$ cat src/rtl/pipe_hazard_ctrl.sv
// Stall/flush controller for the 5-stage MIPS pipeline.
// Handles load-use, MDU occupancy, data-memory wait states and taken-branch
// squashing with a fixed priority: memory hold, then branch, then load-use/MDU.
// Also keeps a saturating stall-cycle counter and a sticky memory-timeout flag.
module pipe_hazard_ctrl #(
   parameter int MDU_LAT     = 8,
   parameter int MEM_TIMEOUT = 64,
   parameter int REG_W       = 5
) (
   input  logic             clock,
   input  logic             reset,
   input  logic [REG_W-1:0] id_rs,
   input  logic [REG_W-1:0] id_rt,
   input  logic             id_uses_rs,
   input  logic             id_uses_rt,
   input  logic             id_is_mdu,
   input  logic             ex_mem_read,
   input  logic [REG_W-1:0] ex_rd,
   input  logic             ex_mdu_start,
   input  logic             branch_taken,
   input  logic             mem_req,
   input  logic             mem_ready,
   output logic             pc_stall,
   output logic             ifid_stall,
   output logic             ifid_flush,
   output logic             idex_stall,
   output logic             idex_flush,
   output logic             exmem_stall,
   output logic             mdu_busy,
   output logic             mem_err,
   output logic [15:0]      stall_cycles
);

   typedef enum logic [0:0] {
      RUN      = 1'b0,
      MEM_WAIT = 1'b1
   } mem_state_t;

   localparam logic [7:0] MDU_LAT_V     = 8'(MDU_LAT);
   localparam logic [7:0] MEM_TIMEOUT_V = 8'(MEM_TIMEOUT);

   mem_state_t  state_r;
   logic [7:0]  mdu_cnt_r;
   logic [7:0]  wait_cnt_r;
   logic        mem_err_r;
   logic [15:0] stall_cycles_r;

   logic        mem_hold_s;
   logic        rs_hit_s;
   logic        rt_hit_s;
   logic        load_use_s;
   logic        mdu_hazard_s;
   logic [7:0]  wait_inc_s;

   assign mem_hold_s   = mem_req & ~mem_ready;
   assign rs_hit_s     = id_uses_rs & (id_rs == ex_rd);
   assign rt_hit_s     = id_uses_rt & (id_rt == ex_rd);
   assign load_use_s   = ex_mem_read & (ex_rd != {REG_W{1'b0}}) & (rs_hit_s | rt_hit_s);
   assign mdu_busy     = (mdu_cnt_r != 8'd0);
   assign mdu_hazard_s = id_is_mdu & mdu_busy;
   assign wait_inc_s   = (wait_cnt_r == 8'hFF) ? 8'hFF : (wait_cnt_r + 8'd1);
   assign mem_err      = mem_err_r;
   assign stall_cycles = stall_cycles_r;

   // Zero-latency stall/flush decode with fixed priority; all quiet during reset.
   always_comb begin
      pc_stall    = 1'b0;
      ifid_stall  = 1'b0;
      ifid_flush  = 1'b0;
      idex_stall  = 1'b0;
      idex_flush  = 1'b0;
      exmem_stall = 1'b0;
      if (!reset) begin
         pc_stall = 1'b0;
      end else if (mem_hold_s) begin
         // Freeze everything; a taken branch is re-seen once memory releases.
         pc_stall    = 1'b1;
         ifid_stall  = 1'b1;
         idex_stall  = 1'b1;
         exmem_stall = 1'b1;
      end else if (branch_taken) begin
         // Squash the wrong-path instructions, which also drops any hazard in ID.
         ifid_flush = 1'b1;
         idex_flush = 1'b1;
      end else if (load_use_s || mdu_hazard_s) begin
         pc_stall   = 1'b1;
         ifid_stall = 1'b1;
         idex_flush = 1'b1;
      end else begin
         pc_stall = 1'b0;
      end
   end

   // Memory wait-state FSM with timeout counter and sticky error flag.
   always_ff @(posedge clock) begin
      if (!reset) begin
         state_r    <= RUN;
         wait_cnt_r <= 8'd0;
         mem_err_r  <= 1'b0;
      end else begin
         case (state_r)
            RUN: begin
               if (mem_hold_s) begin
                  // This cycle is the first wait cycle.
                  state_r    <= MEM_WAIT;
                  wait_cnt_r <= 8'd1;
                  if (8'd1 >= MEM_TIMEOUT_V) begin
                     mem_err_r <= 1'b1;
                  end else begin
                     mem_err_r <= mem_err_r;
                  end
               end else begin
                  wait_cnt_r <= 8'd0;
               end
            end
            MEM_WAIT: begin
               if (mem_ready) begin
                  state_r    <= RUN;
                  wait_cnt_r <= 8'd0;
               end else begin
                  wait_cnt_r <= wait_inc_s;
                  if (wait_inc_s >= MEM_TIMEOUT_V) begin
                     mem_err_r <= 1'b1;
                  end else begin
                     mem_err_r <= mem_err_r;
                  end
               end
            end
            default: begin
               state_r    <= RUN;
               wait_cnt_r <= 8'd0;
            end
         endcase
      end
   end

   // MDU occupancy counter: loads on an unblocked start, otherwise counts down freely.
   always_ff @(posedge clock) begin
      if (!reset) begin
         mdu_cnt_r <= 8'd0;
      end else if (ex_mdu_start && !mem_hold_s) begin
         mdu_cnt_r <= MDU_LAT_V;
      end else if (mdu_cnt_r != 8'd0) begin
         mdu_cnt_r <= mdu_cnt_r - 8'd1;
      end else begin
         mdu_cnt_r <= mdu_cnt_r;
      end
   end

   // Saturating count of cycles in which the PC was held.
   always_ff @(posedge clock) begin
      if (!reset) begin
         stall_cycles_r <= 16'd0;
      end else if (pc_stall && (stall_cycles_r != 16'hFFFF)) begin
         stall_cycles_r <= stall_cycles_r + 16'd1;
      end else begin
         stall_cycles_r <= stall_cycles_r;
      end
   end

endmodule

$ cat config.mk
export PLATFORM = asap7
export DESIGN_NAME = pipe_hazard_ctrl
export DESIGN_NICKNAME = d
export VERILOG_FILES = /design/src/rtl/pipe_hazard_ctrl.sv
export SDC_FILE = /design/constraint.sdc
export NUM_CORES = 1
export LEC_CHECK = 0
export ABC_AREA = 1
export BUFFER_PORTS_ARGS = -buffer_cell BUFx3_ASAP7_75t_R
export CAP_MARGIN = 20
export CORE_AREA = 0.5 0.5 7.7 10.7
export CORNER = TC
export DETAILED_ROUTE_END_ITERATION = 16
export DIE_AREA = 0 0 8.2 11.2
export GPL_TIMING_DRIVEN = 0
export MAX_ROUTING_LAYER = M5
export PLACE_DENSITY_LB_ADDON = 0.3
export SLEW_MARGIN = 20
export SYNTH_ARGS = -nofsm -noshare
export SYNTH_HDL_FRONTEND = slang
export SYNTH_SLANG_ARGS = --single-unit
export TNS_END_PERCENT = 30
$ cat constraint.sdc
# times in ps, capacitances in fF
create_clock -name clock -period 266 [get_ports clock]
set_input_delay 39.9 -clock clock [delete_from_list [all_inputs] [get_ports clock]]
set_output_delay 39.9 -clock clock [all_outputs]
set_load 10 [all_outputs]
# Yosys cells after proc, flatten, opt, wreduce, memory -nomap -nowiden

Cells that the tools add are included.

$lt $le $gt $ge: 1
Equality and inequality tests: 6
Muxes and demuxes: 23
Multiply operators: 0
Add/subtract/negate cells: 3
Divide/modulo/power cells: 0
Reduce and logical (&&, ||, !) cells: 9
Shifts and indexed selects: 0
Bitwise operators: 10

Operators with widths:

| operator                                               | number |
|---|---|
| 2-to-1 mux 1 bit                                       | 17 |
| adder 16 x 1 -> 16 bit (second input constant)         | 1 |
| 2-to-1 mux 8 bit                                       | 2 |
| inequality test 16 bit (second input constant)         | 1 |
| case mux 8 bit (2 select lines)                        | 1 |
| == test 5 bit                                          | 2 |
| adder 8 x 1 -> 8 bit (second input constant)           | 1 |
| == test 8 bit (second input constant)                  | 1 |
| >= comparator 8 x 7 -> 1 bit (second input constant)   | 1 |
| 2-to-1 mux 4 bit                                       | 2 |
| nonzero test 8 bit                                     | 1 |
| subtractor 8 x 1 -> 8 bit (second input constant)      | 1 |
| AND 1 bit                                              | 6 |
| nonzero test 5 bit                                     | 1 |
| inverter 1 bit                                         | 3 |
| AND reduction 3 bit                                    | 1 |
| logical AND 1 bit                                      | 2 |
| inequality test 2 x 1 -> 1 bit (second input constant) | 1 |
| inequality test 2 bit (second input constant)          | 1 |
| case mux 1 bit (2 select lines)                        | 1 |
| nonzero test 2 bit                                     | 1 |
| OR reduction 2 bit                                     | 1 |
| zero test 1 bit                                        | 1 |
| logical OR 1 bit                                       | 1 |
| bitwise OR 1 bit                                       | 1 |

Register bits after elaboration: 34
Latch bits: 0
Bits of input ports: 25
Word-level logic and storage cells: 58
Bits in writable memories: 0
Memories kept: 0
Bits in read-only memories: 0
Output and inout port bits: 24

# Logic depth before layout (Yosys ltp)

Gate-level depths: netlist (run 1).

Depth after elaboration: 10
Gate-level depth with buffers: 12
Mapped depth without buffers: 11

# Worst setup path before layout (run 1)

Ideal clock, no wire load.

Kind: input to output
Start: input port reset
End: output port pc_stall
Buffers on the path: 3
Arrival time: 295.8 ps
Setup slack: -69.7 ps
Stages on the path: 7
Data required time: 226.1 ps
Cell sequence: BUFx2 INVx3 NOR2x1 INVx1 NAND2x2 BUFx6f BUFx2

Cells in the longest elaborated chain, start to end: 1

Ends and longest elaborated chain:

| item             | RTL line | source |
|---|---|---|
| start, declared  | 11       | `input logic reset,` |
| 2-to-1 mux 1 bit | -        |  |
| end, declared    | 23       | `output logic pc_stall,` |

Every way passes these cells.

# Worst setup path in the final report (run 1)

Start: register mdu_cnt_r[2]
End: output port idex_flush

Cells in the longest elaborated chain, start to end: 7

Ends and longest elaborated chain:

| item                   | RTL line | source |
|---|---|---|
| start, declared        | 43       | `logic [7:0] mdu_cnt_r;` |
| start signal, assigned | 144      | `mdu_cnt_r <= mdu_cnt_r - 8'd1;` |
| start signal, assigned | 146      | `mdu_cnt_r <= mdu_cnt_r;` |
| nonzero test 8 bit     | 59       | `assign mdu_busy = (mdu_cnt_r != 8'd0);` |
| AND 1 bit              | 60       | `assign mdu_hazard_s = id_is_mdu & mdu_busy;` |
| logical OR 1 bit       | 85       | `end else if (load_use_s \|\| mdu_hazard_s) begin` |
| 2-to-1 mux 1 bit       | 85       |  |
| 2-to-1 mux 1 bit       | 81       | `end else if (branch_taken) begin` |
| 2-to-1 mux 1 bit       | 75       | `end else if (mem_hold_s) begin` |
| 2-to-1 mux 1 bit       | 73       | `if (!reset) begin` |
| end, declared          | 27       | `output logic idex_flush,` |

Every way passes these cells.

==> flow_summary.json, run 1 <==
{
  "status": "finished, violations left",
  "violations": "negative setup slack",
  "via_count": 2307,
  "slew_violations": 0,
  "grt_pass1_wl_um": 972,
  "m2Wirelength_um": 204,
  "finalSetupViolCount": 22,
  "worst-endpoint-arrival_ps": 295,
  "whs_path_depth": 3,
  "cts_tree": "built",
  "critical_path.slowest_cell": "DFFHQNx1",
  "cp.depth": 9,
  "crit_required_ps": 226,
  "dp_cells": 380,
  "peakVddDrop_v": 0.00765,
  "worst_pin_slew_ps": 70.0,
  "wl_per_cell_um": 1.39,
  "grt_overflow": 0,
  "synth_area_leaders": "DFFHQNx1 28%, NAND3x1 9.1%, XOR2x2 7.7%, OAI21x1 7.6%, AOI21x1 6.3%",
  "die_w_um": 8.20,
  "avgSynthCellArea_sq_um": 0.136,
  "power_leakage_nw": 46.5,
  "drv_cap": 0,
  "rsz0062_at_grt": "true",
  "cp_num_buf_inv": 3,
  "min_period_ps": 335,
  "fin_ws_ps": -69.2,
  "power_mw": 0.697,
  "yosysWarnings": 1,
  "numClockSinks": 34,
  "drive_above_1_share": 0.500,
  "hpwl_um": 428,
  "critical-path-top-delay-family": "simple AND/OR/NAND/NOR gates",
  "hold_path.class": "in -> reg",
  "routed_wl_um": 579,
  "skew_ps": 5.58,
  "synth_top_area_cell": "DFFHQNx1",
  "cts.clk_slew.worst_paths_ps": 35,
  "insertion_delay_ps": 54,
  "yosysSeqAreaShare": 0.281,
  "syn_area_sq_um": 35.3,
  "cp_cell_sequence": "AND3x4 -> NAND3x2 -> NOR2x2 -> AOI21x1 -> BUFx3 -> INVx2 -> NAND2x1 -> OA211x2 -> BUFx6f",
  "area_growth_pct": 32.0,
  "dieArea_sq_um": 91.8,
  "max_freq_mhz": 2980,
  "multi_input_area_sq_um": 22.7,
  "dr_wl_m3_um": 327,
  "nets": 366,
  "drt_iter0_markers": 18,
  "synth.distinct_cells": 28,
  "grt_max_degree": 13,
  "crit_fanout": 2,
  "cts_buffer_depth": 2,
  "antenna_left": 0,
  "synth_nets": 284,
  "ys_ff_latch": 34,
  "worstSetupEndpointType": "output pin",
  "num-fill-cells": 380,
  "cts_buffers": 5,
  "layout.cells.non_filler": 416,
  "wl_m4_um": 34,
  "syn_inst": 259,
  "vias_per_cell": 5.55,
  "register_area_sq_um": 9.93,
  "place_congestion": 0.569,
  "io_buffer_count": 47,
  "yosys.area.top_type_share": 0.281,
  "slowest_delay_ps": 63,
  "die_h_um": 11.2,
  "slew_headroom": 0.781,
  "startpoint_type": "flop",
  "fp.coreArea_sq_um": 71.2,
  "htree_levels": 2,
  "hold_violations": 0,
  "first_pass_iters": 3,
  "min_period_over_period": 1.26,
  "diodes": 0,
  "cts-root-buf": "BUFx2",
  "io_pins": 49,
  "power.density_nw_per_um2": 15000,
  "rows": 37,
  "critical_path_class": "reg -> out",
  "worst-r2r-cell-count": 12,
  "first_global_vias": 2411,
  "grt_use_total": 0.107,
  "initial_core_util": 0.495,
  "drcViolationCount": 0
}
area by class of cell:
cell class | count | area share
buffer | 9 | 0.0294
timing repair buffer | 75 | 0.155
clock inverter | 1 | 0.00157
sequential | 34 | 0.213
clock buffer | 7 | 0.0266
multi-input combinational | 178 | 0.487
inverter | 38 | 0.0404
tap | 74 | 0.0464
report_power, final:
group          internal (mW)  total, mW  switching [mW]
clock                 0.0951      0.154          0.0590
sequential             0.183      0.197          0.0144
combinational          0.163      0.346           0.183
routing by layer:
metal / vias to the layer above / part of all wire / track usage
M7: - / 0 / -
M6: 0 / 0 / -
M5: 0 / 0.022 / 0.0233
M4: 17 / 0.059 / 0.0268
M3: 75 / 0.56 / 0.192
M2: 1224 / 0.35 / 0.153
M1: 991 / - / -
logic make-up (layout without fill, tap and decap cells):
family / count (synthesis) / in the layout / synth area share
compound gates: 61 / 61 / 0.196
xor+xnor: 24 / 24 / 0.110
buf+inv: 47 / 130 / 0.0868
flops: 34 / 34 / 0.281
simple gates: 93 / 93 / 0.326
worst register-to-register path, stage by stage (launching register included):
cell and delay, ps:
DFFHQNx1 63, AND3x4 37, NAND3x2 16, NOR2x2 14, AOI21x1 18, BUFx3 22
INVx2 6, NAND2x1 12, BUFx3 20, AOI21x1 18, BUFx6f 28, NOR2x1 11
OA21x2 21
sequential cells by signal, summed over array words and instances (netlist names):
name / count
mem_err: 1
state_r: 1
stall_cycles: 16
mdu_cnt_r: 8
wait_cnt_r: 8
cells in the mapped netlist (all sizes together):
master / number
AND3: 10
DFFHQN: 34
XNOR2: 6
OAI21: 23
XOR2: 18
OAI22: 1
AO21: 3
NAND2: 22
INV: 38
OA21: 10
NOR2: 25
AND2: 7
OA211: 5
OR3: 3
NAND3: 23
BUF: 9
NOR3: 3
AOI21: 19
layout by cell type, fill, tap and decap left out:
master	instances
NOR3x2	2
DFFHQNx1	33
BUFx24	2
NOR3x1	1
INVx3	4
AND2x4	1
AOI21x1	19
AND3x1	9
DFFHQNx2	1
OA21x2	10
OR3x1	3
NAND3x2	5
XOR2x2	17
NAND3x1	18
BUFx2	9
BUFx12f	5
INVx2	9
OA211x2	5
BUFx4f	1
XOR2x1	1
BUFx3	67
XNOR2x2	6
INVx1	26
NOR2x2	5
NAND2x2	8
OAI21x1	23
BUFx6f	7
AO21x1	3
OAI22x1	1
AND2x2	6
NOR2x1	20
AND3x4	1
NAND2x1	14
final timing paths:
path	startpoint	endpoint	slack, ps
max	mdu_cnt_r[2]	idex_flush	-69
min	ex_mdu_start	mdu_cnt_r[3]	7
max reg2reg	mdu_cnt_r[2]	stall_cycles[15]	-29
min reg2reg	mdu_cnt_r[0]	mdu_cnt_r[0]	61
stage by stage:
| step | hold WS, ps | instance area, sq um | worst slack (ps) | util | TNS [ps] |
|---|---|---|---|---|---|
| floorplan | 51.8 | 35.7 | -32.3 | - | -423 |
| CTS | 5.99 | 45.2 | -73.3 | 0.635 | -608 |
| finish | 7.40 | 46.5 | -69.2 | 0.654 | -642 |
| global placement | 66.0 | 42.0 | -62.3 | 0.589 | -655 |
| detailed placement | 66.2 | 42.0 | -65.2 | 0.589 | -684 |
| global route | 4.58 | 46.5 | -83.6 | 0.654 | -902 |
timing repair:
| item | CTS | global route |
|---|---|---|
| endpoints found under the setup margin | 20 | 22 |
| gates cloned | 1 | 1 |
| endpoints found under the hold margin | 0 | 0 |
| hold buffers | 0 | 0 |
| setup buffers | 15 | 11 |
| gates resized for setup | 9 | 5 |
| pin swaps | 10 | 23 |
(Power assumes the default switching activity.)
==> run 2, diff against run 1 <==
==> config.mk (replaced) <==
export PLATFORM = asap7
export DESIGN_NAME = pipe_hazard_ctrl
export DESIGN_NICKNAME = d
export VERILOG_FILES = /design/src/rtl/pipe_hazard_ctrl.sv
export SDC_FILE = /design/constraint.sdc
export NUM_CORES = 1
export LEC_CHECK = 0
export ABC_AREA = 1
export BUFFER_PORTS_ARGS = -buffer_cell BUFx4_ASAP7_75t_R
export CAP_MARGIN = 20
export CORE_AREA = 0.5 0.5 9.4 8.7
export CORNER = TC
export DETAILED_ROUTE_END_ITERATION = 16
export DIE_AREA = 0 0 9.9 9.2
export GPL_TIMING_DRIVEN = 0
export MAX_ROUTING_LAYER = M5
export PLACE_DENSITY_LB_ADDON = 0.3
export SLEW_MARGIN = 20
export SYNTH_ARGS = -nofsm -noshare
export SYNTH_HDL_FRONTEND = slang
export SYNTH_SLANG_ARGS = --single-unit
==> run 2 against run 1 <==
Effect of this change:
- clock skew fell by 0.79 ps
- power fell by 7.7%
- cell area rose by 0.81%
- non-clock buffer count rose by 7
- routed wire length rose by 1.0%
- register-to-register slack got worse by 2 ps
- highest routed layer unchanged
- sequential power barely moved
- the run still ends with negative setup slack unresolved
- core utilization rose by 0.050 points
- combinational power fell by 1%
- via count rose by 1.6%
- largest cell class unchanged
==> flow_summary.json, run 2 (same netlist as run 1, synthesis figures left out) <==
{
  "largest_register_ffs": 16,
  "die_h_um": 9.20,
  "io_pins": 49,
  "dieArea_sq_um": 91.1,
  "hold_path_end": "stall_cycles[15]",
  "antenna_left": 0,
  "combPwrFrac": 0.531,
  "r2r_slack_ps": -31,
  "worst_pin_slew_ps": 71.6,
  "numClockSinks": 34,
  "die_w_um": 9.90,
  "rows": 30,
  "wl_per_cell_um": 1.43,
  "routed_wl_um": 585,
  "dpl_cell_area_sq_um": 42.3,
  "status": "finished, violations left",
  "grt_max_degree": 12,
  "peakVddDrop_v": 0.00447,
  "violations": "negative setup slack",
  "layout.cells.non_filler": 409,
  "m2Wirelength_um": 229,
  "fin_area_sq_um": 46.9,
  "finalSetupViolCount": 20,
  "drcViolationCount": 0,
  "grt_use_total": 0.106,
  "worstSetupEndpointType": "output pin",
  "min_period_ps": 332,
  "fin_ws_ps": -66.3,
  "power_leakage_nw": 48.4,
  "pre_cts_ws_ps": -67.3,
  "dp_cells": 366,
  "hold_path.class": "in -> reg",
  "final_common_cell": "BUFx4",
  "cts_buffer_depth": 2,
  "io_buffer_count": 47,
  "register_area_sq_um": 9.93,
  "skew_ps": 4.80,
  "fp.coreArea_sq_um": 71.7,
  "diodes": 0,
  "r2r_end": "stall_cycles[15]",
  "first_pass_iters": 4,
  "p_seq_frac": 0.304,
  "rsz0062_at_grt": "true",
  "drt_iter0_markers": 17,
  "cts-root-buf": "BUFx2",
  "startpoint_type": "flop",
  "drive_above_1_share": 0.513,
  "whs_path_depth": 2,
  "first_global_vias": 2321,
  "power.density_nw_per_um2": 13700,
  "area_growth_pct": 33.1,
  "place_congestion": 0.534,
  "crit_required_ps": 226,
  "power.share.switching": 0.388,
  "drv_cap": 0,
  "grt_pass1_wl_um": 973,
  "cts.clk_slew.worst_paths_ps": 35,
  "worstHoldStart": "reset",
  "crit_fanout": 2,
  "initial_core_util": 0.491,
  "final_util": 0.654,
  "worst-r2r-cell-count": 12,
  "via_count": 2345,
  "grt_overflow": 0,
  "num-fill-cells": 361,
  "r2r_start": "mdu_cnt_r[3]",
  "p_clk_frac": 0.165,
  "critical_path_class": "reg -> out",
  "htree_levels": 2,
  "layout_common_cells": "43 x BUFx4, 33 x DFFHQNx1, 28 x BUFx3, 26 x INVx1, 23 x OAI21x1",
  "max_freq_mhz": 3010,
  "vias_per_cell": 5.73,
  "wl_m4_um": 38,
  "multi_input_area_sq_um": 22.6,
  "min_period_over_period": 1.25,
  "slew_headroom": 0.776,
  "tns_ps": -606,
  "worst-endpoint-arrival_ps": 292,
  "hold_violations": 0,
  "switchingPower_mw": 0.250,
  "insertion_delay_ps": 53,
  "cts_buffers": 5,
  "hpwl_um": 413,
  "cts_tree": "built",
  "dr_wl_m3_um": 299,
  "slew_violations": 0,
  "nets": 373,
  "p_int_mw": 0.394
}
## run 2: per-stage QoR
step           power (mW)  hold WS [ps]
6_report            0.644          12.3
5_1_grt             0.664          9.71
4_1_cts             0.644          11.4
3_5_place_dp        0.485          66.2
3_3_place_gp        0.484          65.0
2_1_floorplan       0.441          51.8
## run 2: power groups by stage
stage | registers [mW] | logic [mW] | clock network [mW]
2_1_floorplan | 0.207 | 0.235 | 0
3_3_place_gp | 0.208 | 0.276 | 0
3_5_place_dp | 0.208 | 0.277 | 0
4_1_cts | 0.196 | 0.341 | 0.108
5_1_grt | 0.197 | 0.355 | 0.112
6_report | 0.196 | 0.342 | 0.106
## run 2: worst max-delay path by stage
stage,from,endpoint,slack [ps],cells past startpoint
5_1_grt,mdu_cnt_r[3],pc_stall,-81,9
6_report,mdu_cnt_r[3],idex_flush,-66,9
4_1_cts,mdu_cnt_r[2],idex_flush,-69,9
3_5_place_dp,mdu_cnt_r[2],pc_stall,-67,9
3_3_place_gp,mdu_cnt_r[2],pc_stall,-67,9
2_1_floorplan,mdu_cnt_r[2],pc_stall,-31,8
## run 2: layout make-up
cell class                 count  area share
multi-input combinational    178       0.483
clock inverter                 1     0.00155
sequential                    34       0.212
timing repair buffer          82       0.181
tap                           60      0.0373
inverter                      38      0.0401
clock buffer                   7      0.0165
buffer                         9      0.0292
## run 2: per-layer routing
| layer | track usage | up-vias | part of all wire |
|---|---|---|---|
| M1 | - | 1005 | - |
| M2 | 0.183 | 1230 | 0.39 |
| M3 | 0.164 | 89 | 0.51 |
| M4 | 0.0250 | 21 | 0.065 |
| M5 | 0.0248 | 0 | 0.029 |
| M6 | - | 0 | 0 |
| M7 | - | - | 0 |
## run 2: repair_timing
action,CTS,global route
gates cloned,1,1
hold buffers,0,0
endpoints found under the setup margin,20,22
gates resized for setup,10,3
setup buffers,21,13
pin swaps,16,17
## run 2: worst max-delay path, cell delays in order, from the launching register on
cell and delay (ps):
DFFHQNx1 63, AND3x4 37, NAND3x2 16, NOR2x2 14
AOI21x1 17, BUFx3 21, INVx2 6, NAND2x1 11
OA211x2 29, BUFx6f 23
==> run 3, diff against run 2 <==
--- a/config.mk
+++ b/config.mk
@@ -5,16 +5,16 @@
 export SDC_FILE = /design/constraint.sdc
 export NUM_CORES = 1
 export LEC_CHECK = 0
-export ABC_AREA = 1
 export BUFFER_PORTS_ARGS = -buffer_cell BUFx4_ASAP7_75t_R
 export CAP_MARGIN = 20
-export CORE_AREA = 0.5 0.5 9.4 8.7
+export CORE_AREA = 0.5 0.5 8.6 8
 export CORNER = TC
 export DETAILED_ROUTE_END_ITERATION = 16
-export DIE_AREA = 0 0 9.9 9.2
+export DIE_AREA = 0 0 9.1 8.5
 export GPL_TIMING_DRIVEN = 0
 export MAX_ROUTING_LAYER = M5
 export PLACE_DENSITY_LB_ADDON = 0.3
+export REMOVE_ABC_BUFFERS = 1
 export SLEW_MARGIN = 20
 export SYNTH_ARGS = -nofsm -noshare
 export SYNTH_HDL_FRONTEND = slang
==> run 3 against run 2 <==
Effect of this change:
- sequential share of layout area increased by 4.4 points
- largest cell class unchanged
- sequential power decreased by 4%
- critical path depth decreased by 3
- critical endpoint is now pc_stall
- the flow still finishes with violations (negative setup slack)
==> flow_summary.json, run 3 <==
{
  "worstHoldStart": "reset",
  "violations": "negative setup slack",
  "critical_path.slowest_cell": "DFFHQNx1",
  "synth.distinct_cells": 39,
  "hold-worst-slack_ps": 28.2,
  "power.density_nw_per_um2": 15500,
  "htree_levels": 2,
  "tns_ps": -422,
  "power_leakage_nw": 42.6,
  "skew_ps": 5.11,
  "fin_ws_ps": -45.7,
  "antenna_left": 0,
  "slew_headroom": 0.821,
  "first_global_vias": 1990,
  "yosysWarnings": 1,
  "routed_wl_um": 529,
  "synth_top_area_cell": "DFFHQNx1",
  "io_buffer_count": 48,
  "min_period_ps": 312,
  "cts.clk_slew.worst_paths_ps": 32,
  "die_h_um": 8.50,
  "nets": 322,
  "drt_iter0_markers": 20,
  "cts_tree": "built",
  "insertion_delay_ps": 52,
  "dp_cells": 304,
  "io_pins": 49,
  "grt_pass1_wl_um": 835,
  "final_util": 0.662,
  "worstSetupEndpointType": "output pin",
  "peakVddDrop_v": 0.00612,
  "layout_common_cells": "44 x BUFx4, 34 x DFFHQNx1, 31 x BUFx3, 22 x INVx1",
  "vias_per_cell": 6.31,
  "r2r_slack_ps": -27,
  "largest_register_ffs": 16,
  "worst-endpoint-arrival_ps": 272,
  "slowest_delay_ps": 62,
  "synth_area_leaders": "DFFHQNx1 36%, XNOR2x2 7.5%, AND2x2 4.4%, AND3x1 4.1%, INVx1 3.5%",
  "avgSynthCellArea_sq_um": 0.132,
  "crit_fanout": 4,
  "synthMostInstantiatedCell": "DFFHQNx1",
  "cts_buffers": 5,
  "max_freq_mhz": 3210,
  "finalSetupViolCount": 19,
  "hold_path_end": "stall_cycles[7]",
  "dieArea_sq_um": 77.4,
  "first_pass_iters": 3,
  "ys_ff_latch": 34,
  "async_flop_share": 0,
  "drive_above_1_share": 0.572,
  "area_growth_pct": 40.3,
  "syn_area_sq_um": 27.7,
  "slew_violations": 0,
  "grt_use_total": 0.113,
  "wl_per_cell_um": 1.51,
  "final_common_cell": "BUFx4",
  "cts_buffer_depth": 2,
  "hold_path.class": "in -> reg",
  "drcViolationCount": 0,
  "rsz0062_at_grt": "true",
  "critical-path-top-delay-family": "compound AO/OA/AOI/OAI gates",
  "synth_flop_cell": "DFFHQNx1",
  "crit_required_ps": 226,
  "r2r_end": "stall_cycles[2]",
  "via_count": 2215,
  "worst-r2r-cell-count": 7,
  "whs_path_depth": 2,
  "cp_cell_sequence": "AND4x2 -> NAND2x2 -> AO33x2 -> AOI21x1 -> INVx4 -> BUFx12f",
  "place_congestion": 0.568,
  "r2r_start": "stall_cycles[7]",
  "layout.cells.non_filler": 351,
  "fp.coreArea_sq_um": 58.7,
  "min_period_over_period": 1.17,
  "die_w_um": 9.10,
  "status": "finished, violations left",
  "yosys.area.top_type_share": 0.358,
  "rows": 27,
  "synthTopCellsByCount": "34 x DFFHQNx1, 22 x INVx1, 14 x AND2x2",
  "hold_violations": 0,
  "grt_max_degree": 24,
  "diodes": 0,
  "cts-root-buf": "BUFx2",
  "syn_inst": 210,
  "grt_overflow": 0,
  "drv_cap": 0,
  "hpwl_um": 342,
  "initial_core_util": 0.472,
  "startpoint_type": "flop",
  "yosysSeqAreaShare": 0.358,
  "cp_num_buf_inv": 2,
  "numClockSinks": 34,
  "critical_path_class": "reg -> out",
  "worst_pin_slew_ps": 57.3
}
-- run 3: layer usage --
metal  routed length, um  track usage  vias to the layer above
M1                     -            -                      901
M2                   213        0.199                     1162
M3                   255        0.162                      125
M4                    42       0.0377                       27
M5                    18       0.0294                        0
M6                     0            -                        0
M7                     0            -                        -
-- run 3: cell families after synthesis --
family          Yosys count  synth area share
compound gates           44             0.182
xor+xnor                 16            0.0927
buf+inv                  32            0.0764
flops                    34             0.358
simple gates             84             0.291
-- run 3: worst max path at each step --
| stage | cells past startpoint | end | startpoint | slack (ps) |
|---|---|---|---|---|
| 4_1_cts | 6 | pc_stall | mdu_cnt_r[7] | -47 |
| 6_report | 6 | pc_stall | mdu_cnt_r[4] | -46 |
| 2_1_floorplan | 7 | stall_cycles[0] | mdu_cnt_r[1] | -126 |
| 3_5_place_dp | 7 | pc_stall | reset | -127 |
| 3_3_place_gp | 7 | pc_stall | reset | -129 |
| 5_1_grt | 6 | ifid_stall | mdu_cnt_r[4] | -57 |
-- run 3: final cells by class --
type,instances,area [sq um]
flip-flops and latches,34,9.91
multi-input cells,145,16.1
fillers,273,19.8
well taps,54,1.57
repair buffers,87,9.42
clock buffers,7,0.773
inverters,24,1.11
-- run 3: power by group --
group / leakage (nW) / total, mW / switching, mW / internal [mW]
Combinational: 34.1 / 0.315 / 0.136 / 0.179
Sequential: 7.49 / 0.188 / 0.00929 / 0.179
Clock: 0.955 / 0.0997 / 0.0491 / 0.0506
Total: 42.6 / 0.602 / 0.194 / 0.408
-- run 3: metrics by stage --
stage	setup slack (ps)	total power [mW]	area (sq um)
3_5_place_dp	-127	0.417	33.2
6_report	-45.7	0.602	38.9
5_1_grt	-56.7	0.619	38.9
4_1_cts	-47.4	0.580	37.3
3_3_place_gp	-129	0.416	33.2
2_1_floorplan	-126	0.378	26.7
-- run 3: repair_timing --
| action | 4_1_cts | 5_1_grt |
|---|---|---|
| setup buffers | 26 | 13 |
| setup endpoints to repair | 26 | 22 |
| gates resized for setup | 23 | 11 |
| hold buffers | 0 | 0 |
| pin swaps | 15 | 10 |
| gates cloned | 1 | 1 |
